==> src/rtl/serial_subtractor.sv <==
// Bit-serial subtractor d = x - y, one bit per clock, LSB first.
// Subtraction is done as x + ~y + 1: the carry flop starts at 1 and the
// subtrahend bit is inverted on the fly. Results and flags are held until
// the next accepted start. The FSM state is exported on dbg_state.
//
// Handshake: start is accepted only in IDLE (busy=0, done=0). Starts seen
// in RUN or DONE are dropped. After acceptance, busy stays high for n
// cycles. done then pulses for one cycle, and d/b_out/overflow are valid
// from that cycle until the next accepted start.
module serial_subtractor #(
  parameter int n = 4
) (
  input  logic         clk,
  input  logic         reset,
  input  logic         start,
  input  logic [n-1:0] x,
  input  logic [n-1:0] y,
  output logic [n-1:0] d,
  output logic         b_out,
  output logic         overflow,
  output logic         busy,
  output logic         done,
  output logic [1:0]   dbg_state
);

  localparam int CW = (n > 2) ? $clog2(n) : 1;
  localparam logic [CW-1:0] LAST = CW'(n - 1);

  typedef enum logic [1:0] {
    IDLE   = 2'd0,
    RUN    = 2'd1,
    DONE_S = 2'd2
  } state_t;

  state_t        state, state_next;
  logic [n-1:0]  xs, ys, res;
  logic          carry;
  logic [CW-1:0] cnt;
  logic          x_sign, y_sign;

  logic          y_inv, sum, carry_next, last_bit;

  // One full-adder slice on the current LSBs, with the subtrahend inverted.
  always_comb begin
    y_inv      = ~ys[0];
    sum        = xs[0] ^ y_inv ^ carry;
    carry_next = (xs[0] & y_inv) | (xs[0] & carry) | (y_inv & carry);
    last_bit   = (state == RUN) && (cnt == LAST);
  end

  // State register.
  always_ff @(posedge clk) begin
    if (reset) state <= IDLE;
    else       state <= state_next;
  end

  // Next-state logic. Starts outside IDLE are ignored.
  always_comb begin
    state_next = state;
    case (state)
      IDLE:    if (start) state_next = RUN;
      RUN:     if (cnt == LAST) state_next = DONE_S;
      DONE_S:  state_next = IDLE;
      default: state_next = IDLE;
    endcase
  end

  // Datapath: operand load, the serial shift, and result/flag capture.
  always_ff @(posedge clk) begin
    if (reset) begin
      xs       <= '0;
      ys       <= '0;
      res      <= '0;
      carry    <= 1'b0;
      cnt      <= '0;
      x_sign   <= 1'b0;
      y_sign   <= 1'b0;
      d        <= '0;
      b_out    <= 1'b0;
      overflow <= 1'b0;
    end else begin
      if (state == IDLE && start) begin
        xs     <= x;
        ys     <= y;
        x_sign <= x[n-1];
        y_sign <= y[n-1];
        carry  <= 1'b1;
        cnt    <= '0;
      end else if (state == RUN) begin
        xs    <= xs >> 1;
        ys    <= ys >> 1;
        res   <= {sum, res[n-1:1]};
        carry <= carry_next;
        cnt   <= cnt + 1'b1;
        if (last_bit) begin
          d        <= {sum, res[n-1:1]};
          b_out    <= ~carry_next;
          // sum is the result MSB in the last cycle.
          overflow <= (x_sign != y_sign) && (sum != x_sign);
        end
      end
    end
  end

  // Status outputs are decoded from the state register only.
  always_comb begin
    busy      = (state == RUN);
    done      = (state == DONE_S);
    dbg_state = state;
  end

endmodule
==> config.mk <==
export PLATFORM = ihp-sg13g2
export DESIGN_NAME = serial_subtractor
export DESIGN_NICKNAME = d
export VERILOG_FILES = /design/src/rtl/serial_subtractor.sv
export SDC_FILE = /design/constraint.sdc
export NUM_CORES = 1
export LEC_CHECK = 0
export ABC_CLOCK_PERIOD_IN_PS = 1000
export BUFFER_PORTS_ARGS = -buffer_cell sg13g2_buf_2
export CAP_MARGIN = 20
export CORE_AREA = 18 18 81 84
export CTS_CLUSTER_DIAMETER = 200
export DETAILED_ROUTE_END_ITERATION = 7
export DIE_AREA = 0 0 99 102
export GPL_TIMING_DRIVEN = 0
export PLACE_DENSITY = 0.76
export SLEW_MARGIN = 0
export SYNTH_ARGS = -nofsm -noshare
export SYNTH_HDL_FRONTEND = slang
export SYNTH_SLANG_ARGS = --single-unit
==> constraint.sdc <==
create_clock -name clk -period 1 [get_ports clk]
set_input_delay 0.1 -clock clk [delete_from_list [all_inputs] [get_ports clk]]
set_output_delay 0.1 -clock clk [all_outputs]
set_load 0.01 [all_outputs]
# Word-level counts from Yosys, hierarchy flattened
# Cells that the tools add are included.
totals:
  in_bits: 11
  out_inout_bits: 10
  elab_cells: 47
  ff_bits: 25
classes:
  add_sub_neg: 1
  muxes: 9
  n_bitwise: 10
  reduce_logical: 9
  n_eq_ne: 7
op_table:
  columns: ["op", "count"]
  rows:
  - ["4-bit 2-to-1 mux", 4]
  - ["2-bit == test, second input constant", 2]
  - ["2-bit 2-to-1 mux", 2]
  - ["2-bit case mux with 2 select lines", 1]
  - ["2-bit AND reduction", 2]
  - ["1-bit bitwise AND", 3]
  - ["1-bit logical AND", 3]
  - ["1-bit inverter", 3]
  - ["3-bit AND reduction", 1]
  - ["2-bit by 1-bit adder with 2-bit output, second input constant", 1]
  - ["2-bit by 1-bit == test with 1-bit output, second input constant", 1]
  - ["2-bit logical NOT", 1]
  - ["1-bit 2-to-1 mux", 2]
  - ["1-bit inequality test", 2]
  - ["2-bit by 1-bit inequality test with 1-bit output, second input constant", 1]
  - ["2-bit inequality test, second input constant", 1]
  - ["1-bit bitwise OR", 2]
  - ["2-bit nonzero test", 1]
  - ["2-bit OR reduction", 1]
  - ["1-bit XOR", 2]

# Logic depth before layout (Yosys ltp)
# Gate-level depths: netlist of the first run.
logic_depth:
  word_depth: 6
  depth_mapped: 5
  ltp_nobuf: 5

# Least setup slack after synthesis of the first run
# Ideal clock, no wire load.
synth_timing:
  kind: "register -> register"
  from: "register state[1], in the netlist dbg_state[1]"
  to: "register overflow"
  t_arrival_ps: 708
  synth_period_minus_slack_ps: 831
  t_required_ps: 877
  n_path_buf: 1
  stages_incl_launch_ff: 6
  setup_slack_ps: 169
  setup_ps: 123
  path_cell_list: "dfrbpq_1 > nand2b_2 > or2_1 > buf_4 > nor3_2 > nor4_2"
synth_between:
  elab_chain_len: 4
  word_cells_on_any_way: 6
  classes_between: "eq/ne: 1; bitwise: 1; reduce/logical: 4"
synth_lines:
  columns: ["item", "line", "text"]
  rows:
  - ["start, declared", "35", "state_t state, state_next;"]
  - ["start signal, assigned", "54", "else state <= state_next;"]
  - ["2-bit logical NOT", "82", "if (state == IDLE && start) begin"]
  - ["1-bit logical AND", "82", null]
  - ["1-bit inverter (no source line)", null, null]
  - ["3-bit AND reduction (no source line) *", null, null]
  - ["end signal, assigned", "99", "overflow <= (x_sign != y_sign) && (sum != x_sign);"]
  - ["end, declared", "20", "output logic overflow,"]
# Every way passes the cells marked *; elsewhere a longest branch is shown, timed or not.
# A chain may end at the register's enable or synchronous reset.

# Worst setup path in the final report of the first run
# Same ends and word-level chain as after synthesis.

==> results of run 1 <==
## where the power goes
group          internal, mW  total [mW]  switching (mW)
sequential             1.34        1.36          0.0191
clock                 0.100       0.281           0.180
combinational        0.0778       0.169          0.0909
## metrics by stage
stage | setup slack [ps] | hold slack [ps] | utilization, % | cell area (sq um)
final | 64.1 | 91.1 | 63.5 | 2550
after global routing | 2.68 | 68.9 | 63.5 | 2550
after CTS | 18.1 | 83.8 | 61.3 | 2460
after detailed placement | -31.2 | 286 | 59.7 | 2390
after global placement | 116 | 281 | 58.8 | 2360
after floorplan | 169 | 218 | - | 2180
## cells in the mapped netlist (2+ instances only)
library cell and count:
dfrbpq_1 24, nand2_1 22, a21oi_1 16, nor2_1 10, a22oi_1 6, nor3_1 5
buf_1 4, nand2b_1 4, inv_1 3, nor2b_1 2, nor3_2 2, o21ai_1 2
xnor2_1 2, xor2_1 2
## final timing paths
kind	start	endpoint	slack, ps	cells past startpoint
max	dbg_state[1]	overflow	60	6
min	y[3]	ys[3]	90	3
max reg2reg	dbg_state[1]	overflow	60	6
min reg2reg	res[1]	d[0]	300	2
## what timing repair did
item                       CTS  global route
setup endpoints to repair   11            12
pin swaps                    0             3
setup buffers                1             4
resized for setup            5             7
## sequential cells by signal, summed over array words and instances, names as in the netlist
register and cells:
b_out 1, carry 1, cnt 2, d 4
dbg_state 2, overflow 1, res 3, x_sign 1
xs 4, y_sign 1, ys 4
## layout make-up
| type | count | area, sq um |
|---|---|---|
| fillers | 221 | 1460 |
| flip-flops and latches | 24 | 1180 |
| multi-input cells | 79 | 738 |
| repair buffers | 29 | 305 |
| tie cells | 24 | 174 |
| plain buffers | 7 | 76.2 |
| clock buffers | 5 | 45.4 |
| inverters | 4 | 27.2 |
## routing by layer
metal | vias up | wire length (microns) | GRT usage (%)
Metal1 | 493 | - | -
Metal2 | 413 | 1980 | 13.8
Metal3 | 16 | 1480 | 8.14
Metal4 | 0 | 146 | 0
Metal5 | - | 0 | 0
## cells by family (layout without fill, tap and decap cells)
group	Yosys count	in the layout	synth area share [%]
AND/OR/NAND/NOR	50	50	21.5
buffers and inverters	11	45	4.95
other	1	24	0.360
AO/OA/AOI/OAI	25	25	12.0
flip-flops	24	24	58.3
XOR/XNOR	4	4	2.88
## placed cells by master, fill, tap and decap left out
cell type,n
buf_2,27
tiehi,24
dfrbpq_1,22
nand2_1,21
a21oi_1,16
nor2_1,10
buf_1,8
a22oi_1,6
nor3_1,5
buf_8,4
nand2b_1,4
inv_1,3
xor2_1,2
xnor2_1,2
nor2b_1,2
o21ai_1,2
nor3_2,2
buf_4,2
dfrbpq_2,2
nand2b_2,1
inv_4,1
a221oi_1,1
nand2_2,1
nor2_2,1
or2_1,1
and3_1,1
nor4_2,1
## worst max-delay path, stage by stage, from the launching register on
cell and delay, ps:
dfrbpq_2 210, nand2b_2 140, buf_2 120, or2_1 120
buf_4 90, nor3_2 100, nor4_2 50
==> flow_summary_export.csv, run 1 <==
group,metric,value,unit
status,outcome,"finished, final reports clean",
synth,ys_seq_elements,24,
floorplanning,die_h,102,microns
synth,syn_area,2020,sq um
timing,final.setup.tns,0,ps
clock_tree,worstSkewPairLatency,190,ps
drt,num_vias,922,
worst_hold_path,hp-class,"input pin to flip-flop",
synth,synth.yosys.seq_area_share,58.3,%
place,place_inst,162,
worst_setup_path,worstPathArrival,1020,ps
run,cap_violations,0,
timing,drv_slew,0,
drt,ant_nets,0,
worst_setup_path,setup.worst_path.end_class,"flip-flop",
clock_tree,cts_tree,"done",
drt,drtIter0Drc,38,
floorplanning,nWellTaps,0,
drt,drc,0,
drt,viasPerCell,5.36,
floorplanning,die_w,99,microns
floorplanning,core_area,4010,sq um
clock_tree,cts.sinks,24,
timing,timing.slew.headroom,93.0,%
final_layout,diodes,0,
place,port_buffers,19,
timing,clock.fmax,1070,MHz
worst_setup_path,worstPathMaxFanout,7,
clock_tree,cts_buffer_depth,2,
final_layout,final_nets,185,
timing,setup_violations,0,
worst_setup_path,cp-start-kind,"flip-flop",
drt,wire_per_inst,20.9,microns
timing,fin_skew,1.87,ps
synth,synth_area_leaders,"dfrbpq_1, nand2_1, a21oi_1",
timing,drv_fanout,0,
clock_tree,clkSlewWorstSetupHoldPaths,60,ps
power,p_leak,101,nW
global_route,grt_pass1_wl,5.79,mm
timing,timing.final.crit_share,93.6,%
timing,fin_crit,936,ps
global_route,overflow,0,
global_route,antenna_found_initial,0,
final_layout,area_delta_synth_final,26.2,%
final_layout,drive_above_1_share,24.4,%
worst_setup_path,crit_type,"flip-flop to flip-flop",
place,dp_hpwl,2.74,mm
power,power,1.81,mW
synth,synth_top_area_share,58.3,%
place,place.gp.congestion,0.470,
clock_tree,htree_levels,2,
floorplanning,rows,17,
timing,final_hold_viol_count,0,
clock_tree,numCtsBuffers,5,
floorplanning,die_area,10100,sq um
final_layout,layoutNonFillerInstCount,172,
clock_tree,cts-root-buf,"buf_2",
drt,routed_wl,3.60,mm
synth,synth.distinct_cells,25,
power,vdd_ir_drop_max,5580,uV
floorplanning,initial_core_util,50.3,%
synth,ys.flop_type,"dfrbpq_1",
floorplanning,pin_count,21,
global_route,grt_max_degree,9,
global_route,grt_pass1_vias,961,
power,power_density,709,nW/um^2
clock_tree,hold_buffers,0,
drt,firstDrtPassIters,4,
synth,synth.largest_area_cell,"dfrbpq_1",
global_route,track_usage,5.34,%
synth,synth_area_per_cell,17.5,sq um
timing,rsz0062_at_grt,"no",
synth,synthesis.instances,115,
synth,yosys_warnings,1,
timing,tightest_slew,176,ps
worst_setup_path,required,1080,ps
No activity file was read; power rests on OpenSTA's default activity.
==> run 2: changes to the inputs <==
==> constraint.sdc (replaced) <==
create_clock -name clk -period 1 [get_ports clk]
set_input_delay 0.05 -clock clk [delete_from_list [all_inputs] [get_ports clk]]
set_output_delay 0.05 -clock clk [all_outputs]
set_load 0.01 [all_outputs]
==> run 2 against run 1 <==
Hold slack got worse by 54 ps. Critical endpoint is now busy. First-iteration DRC count decreased by 7.9%. Core utilization decreased by 1.3 points. Cell area decreased by 2.0%. Critical path depth decreased by 1. Global-route usage about the same. Die area unchanged. Total power decreased by 0.57%. Cell count decreased by 0.58%. Largest power group unchanged. Highest routed layer unchanged.
==> flow_summary_export.csv, run 2 (synthesized netlist as in run 1, its figures left out) <==
group,metric,value,unit
status,outcome,"finished, final reports clean",
clock_tree,clkSlewWorstSetupHoldPaths,60,ps
floorplanning,die_h,102,microns
worst_setup_path,critPathBufInv,4,
drt,wire_per_inst,20.4,microns
power,power_density,720,nW/um^2
global_route,overflow,0,
floorplanning,rows,17,
timing,clock.fmax,1080,MHz
worst_setup_path,required,950,ps
clock_tree,cts_buffer_depth,2,
power,vdd_ir_drop_max,5500,uV
floorplanning,die_w,99,microns
floorplanning,pin_count,21,
final_layout,design_area,2490,sq um
timing,rsz0062_at_grt,"no",
clock_tree,cts-root-buf,"buf_2",
worst_setup_path,cp-start-kind,"flip-flop",
final_layout,largestRegisters,"d x4, xs x4, ys x4",
clock_tree,numCtsBuffers,5,
timing,fin_skew,2.30,ps
power,p_leak,103,nW
clock_tree,worstSkewPairLatency,200,ps
run,cap_violations,0,
timing,setup_violations,0,
global_route,grt_max_degree,9,
final_layout,fillerInstances,225,
timing,timing.final.crit_share,92.3,%
worst_setup_path,worstPathMaxFanout,8,
worst_setup_path,r2r_slack,90,ps
floorplanning,core_area,4010,sq um
timing,fin_crit,923,ps
final_layout,fin_util,62.2,%
worst_setup_path,setup.worst_path.end_class,"output port",
place,port_buffers,19,
place,place.gp.congestion,0.470,
floorplanning,initial_core_util,50.3,%
global_route,track_usage,5.35,%
global_route,grt_pass1_vias,965,
clock_tree,htree_levels,2,
drt,num_vias,909,
drt,ant_nets,0,
timing,timing.slew.headroom,92.8,%
timing,drv_fanout,0,
final_layout,final_common_cell,"buf_2",
drt,drtIter0Drc,35,
drt,routed_wl,3.48,mm
floorplanning,nWellTaps,0,
drt,firstDrtPassIters,4,
worst_hold_path,hp-class,"input pin to flip-flop",
worst_setup_path,crit_type,"flip-flop to output port",
place,place_area,2390,sq um
drt,wl_metal4,142,microns
place,dp_hpwl,2.74,mm
global_route,antenna_found_initial,0,
final_layout,final_cell_mix,"buf_2, tiehi, dfrbpq_1, nand2_1, a21oi_1",
final_layout,diodes,0,
drt,drc,0,
worst_setup_path,crit_slowest_cell,"dfrbpq_2",
clock_tree,cts.sinks,24,
drt,wl_metal2,1.88,mm
timing,drv_slew,0,
global_route,grt_pass1_wl,5.82,mm
final_layout,area_delta_synth_final,23.7,%
final_layout,final_nets,184,
final_layout,drive_above_1_share,24.0,%
timing,final_hold_viol_count,0,
floorplanning,die_area,10100,sq um
clock_tree,cts_tree,"done",
worst_setup_path,cpLargestDelayFamily,"buffers and inverters",
worst_setup_path,path_cells,"nand2b_2 > inv_2 > buf_8 > buf_4 > buf_2",
drt,viasPerCell,5.32,
timing,final.setup.tns,0,ps
timing,tightest_slew,180,ps
drt,wl_metal3,1.46,mm
worst_setup_path,worstPathArrival,870,ps
worst_setup_path,max_stage_delay,210,ps
-- run 2: per-layer routing --
metal,share of wire (%),global-route usage (%),vias up
Metal5,0,0,-
Metal4,4.1,0,0
Metal3,42,8.18,22
Metal2,54,13.8,397
Metal1,-,-,490
-- run 2: cell type report --
class,instances,area (sq um),share of cell area (%)
Multi-Input combinational cell,79,738,29.6
Buffer,7,76.2,3.05
Inverter,4,23.6,0.945
Tie cell,24,174,6.98
Clock buffer,5,45.4,1.82
Sequential cell,24,1180,47.3
Timing Repair Buffer,28,258,10.3
-- run 2: path summary, 6_finish.rpt --
kind                startpoint        to  cells after the start
hold / removal            y[3]     ys[3]                      3
setup reg to reg  dbg_state[1]  overflow                      6
setup / recovery  dbg_state[1]      busy                      5
hold reg to reg         res[1]      d[0]                      2
-- run 2: power breakdown --
| part | internal, mW | switching (mW) |
|---|---|---|
| clock | 0.100 | 0.182 |
| combinational | 0.0701 | 0.0872 |
| sequential | 1.34 | 0.0186 |
-- run 2: timing repair --
action / CTS / global route
endpoints found under the setup margin: 11 / 15
setup buffers: 1 / 3
endpoints found under the hold margin: 0 / 0
gates resized for setup: 2 / 7
hold buffers: 0 / 0
pin swaps: 0 / 2
-- run 2: worst min-delay path, delay by kind of cell --
family	cells	cell delay, ps
simple gates	1	30
compound gates	1	60
buf+inv	1	60
-- run 2: per-stage QoR --
stage / hold slack, ps / worst slack (ps) / total power, mW / instances
final: 37.0 / 77.3 / 1.80 / 171
after global routing: 18.9 / 8.17 / 1.87 / 171
after CTS: 33.8 / 5.12 / 1.79 / 168
after detailed placement: 247 / -31.2 / 1.52 / 162
after global placement: 246 / 116 / 1.51 / 157
after floorplan: 168 / 169 / 1.47 / 138
==> run 3: changes to the inputs <==
--- a/config.mk
+++ b/config.mk
@@ -8,12 +8,11 @@
 export ABC_CLOCK_PERIOD_IN_PS = 1000
 export BUFFER_PORTS_ARGS = -buffer_cell sg13g2_buf_2
 export CAP_MARGIN = 20
-export CORE_AREA = 18 18 81 84
+export CORE_UTILIZATION = 45
 export CTS_CLUSTER_DIAMETER = 200
 export DETAILED_ROUTE_END_ITERATION = 7
-export DIE_AREA = 0 0 99 102
 export GPL_TIMING_DRIVEN = 0
-export PLACE_DENSITY = 0.76
+export PLACE_DENSITY = 0.68
 export SLEW_MARGIN = 0
 export SYNTH_ARGS = -nofsm -noshare
 export SYNTH_HDL_FRONTEND = slang
==> run 3 against run 2 <==
Sequential share of layout area up 0.24 points. Critical path depth up 1. Core utilization down 4.0 points. Highest routed layer unchanged. Register-to-register slack worse by 20 ps. Global-route usage down 0.48 points. Via count down 3.7%.
==> flow_summary_export.csv, run 3 (synthesized netlist as in run 1, its figures left out) <==
group,metric,value,unit
global_route,track_usage,4.87,%
timing,clock.fmax,1070,MHz
clock_tree,hold_buffers,0,
floorplanning,die_h,102,microns
power,power,1.79,mW
global_route,antenna_found_initial,0,
worst_setup_path,crit_slowest_cell,"dfrbpq_2",
final_layout,drive_above_1_share,22.4,%
clock_tree,cts.sinks,24,
worst_setup_path,cp-start-kind,"flip-flop",
power,power_density,723,nW/um^2
floorplanning,core_area,4260,sq um
drt,num_vias,875,
worst_hold_path,hp-class,"input pin to flip-flop",
run,cap_violations,0,
final_layout,area_delta_synth_final,22.8,%
floorplanning,die_area,10400,sq um
worst_setup_path,max_stage_delay,220,ps
clock_tree,clkSlewWorstSetupHoldPaths,70,ps
final_layout,final_cell_mix,"buf_2, tiehi, dfrbpq_1, nand2_1, a21oi_1",
floorplanning,rows,17,
clock_tree,worstSkewPairLatency,200,ps
worst_setup_path,critPathBufInv,2,
power,vdd_ir_drop_max,4310,uV
place,place_ws,-55.2,ps
drt,drtIter0Drc,22,
timing,final_hold_viol_count,0,
worst_setup_path,required,1090,ps
floorplanning,die_w,102,microns
worst_setup_path,setup.worst_path.end_class,"flip-flop",
final_layout,fillerInstances,251,
timing,drv_slew,0,
final_layout,largestRegisters,"d x4, xs x4, ys x4",
final_layout,final_nets,183,
clock_tree,cts-root-buf,"buf_2",
final_layout,final_common_cell,"buf_2",
global_route,grt_pass1_wl,5.52,mm
worst_setup_path,worstPathMaxFanout,7,
timing,final.setup.tns,0,ps
drt,wire_per_inst,19.8,microns
timing,setup_violations,0,
drt,drc,0,
timing,final.setup.worst_slack,65.2,ps
floorplanning,nWellTaps,0,
drt,ant_nets,0,
floorplanning,initial_core_util,47.4,%
worst_setup_path,path_cells,"nand2b_2 > buf_2 > or2_1 > buf_4 > nor3_2 > nor4_2",
timing,tightest_slew,220,ps
place,dp_hpwl,2.70,mm
clock_tree,htree_levels,2,
place,place.gp.congestion,0.470,
drt,firstDrtPassIters,4,
drt,viasPerCell,5.15,
floorplanning,pin_count,21,
timing,timing.slew.headroom,91.2,%
timing,timing.final.crit_share,93.5,%
worst_setup_path,cpLargestDelayFamily,"simple AND/OR/NAND/NOR gates",
place,port_buffers,19,
clock_tree,cts_tree,"done",
clock_tree,cts_buffer_depth,2,
final_layout,diodes,0,
status,outcome,"finished, final reports clean",
power,p_leak,118,nW
worst_setup_path,worstPathArrival,1020,ps
global_route,grt_max_degree,9,
timing,drv_fanout,0,
global_route,overflow,0,
clock_tree,numCtsBuffers,5,
timing,fin_crit,935,ps
drt,routed_wl,3.37,mm
global_route,grt_pass1_vias,912,
timing,fin_skew,4.78,ps
worst_setup_path,crit_type,"flip-flop to flip-flop",
[run 3: cell count changes in the layout (fill, tap and decap cells not counted)]
cell / delta
buf_4: -1
dfrbpq_1: +1
dfrbpq_2: -1
inv_2: -1
inv_4: +1
nand2_1: +1
nand2_2: -1
[run 3: final cells by class]
class	instances	area [sq um]	share of cell area [%]
Buffer	7	76.2	3.07
Clock buffer	5	45.4	1.83
Inverter	4	27.2	1.10
Multi-Input combinational cell	79	735	29.6
Sequential cell	24	1180	47.5
Tie cell	24	174	7.03
Timing Repair Buffer	27	243	9.81
[run 3: what timing repair did]
| action | CTS | global route |
|---|---|---|
| setup endpoints to repair | 11 | 8 |
| resized for setup | 3 | 4 |
| pin swaps | 0 | 1 |
| setup buffers | 1 | 2 |
[run 3: worst reg2reg max path, stage delays in order (launching register included)]
cell and delay, ps:
dfrbpq_2 220, nand2b_2 130, buf_2 120, or2_1 110, buf_4 90, nor3_2 100
nor4_2 60
[run 3: path summary, 6_finish.rpt]
path / startpoint / end / slack (ps) / depth (start not counted)
hold reg to reg: res[1] / d[0] / 300 / 2
setup / recovery: dbg_state[1] / overflow / 70 / 6
setup reg to reg: dbg_state[1] / overflow / 70 / 6
hold / removal: x[3] / xs[3] / 40 / 3
[run 3: per-layer routing]
layer   vias to the layer above  track usage (%)  share of wire (%)  wire length (microns)
Metal2                      371             13.2                 58                   1950
Metal3                       16             7.13                 40                   1350
Metal4                        0                0                2.0                     67
Metal1                      488                -                  -                      -
Metal5                        -                0                  0                      0
[run 3: through the flow]
stage / cell area, sq um / hold WS [ps] / util, % / cells
after CTS: 2450 / 33.3 / 57.6 / 168
after floorplan: 2180 / 168 / - / 138
final: 2480 / 36.0 / 58.2 / 170
after global placement: 2360 / 246 / 55.4 / 157
after detailed placement: 2390 / 255 / 56.2 / 162
after global routing: 2480 / 27.0 / 58.2 / 170
[run 3: power breakdown]
part           total [mW]  switching (mW)  internal [mW]
Sequential           1.35          0.0185           1.34
Clock               0.291           0.190          0.100
Combinational       0.148          0.0833         0.0644
Total                1.79           0.292           1.50
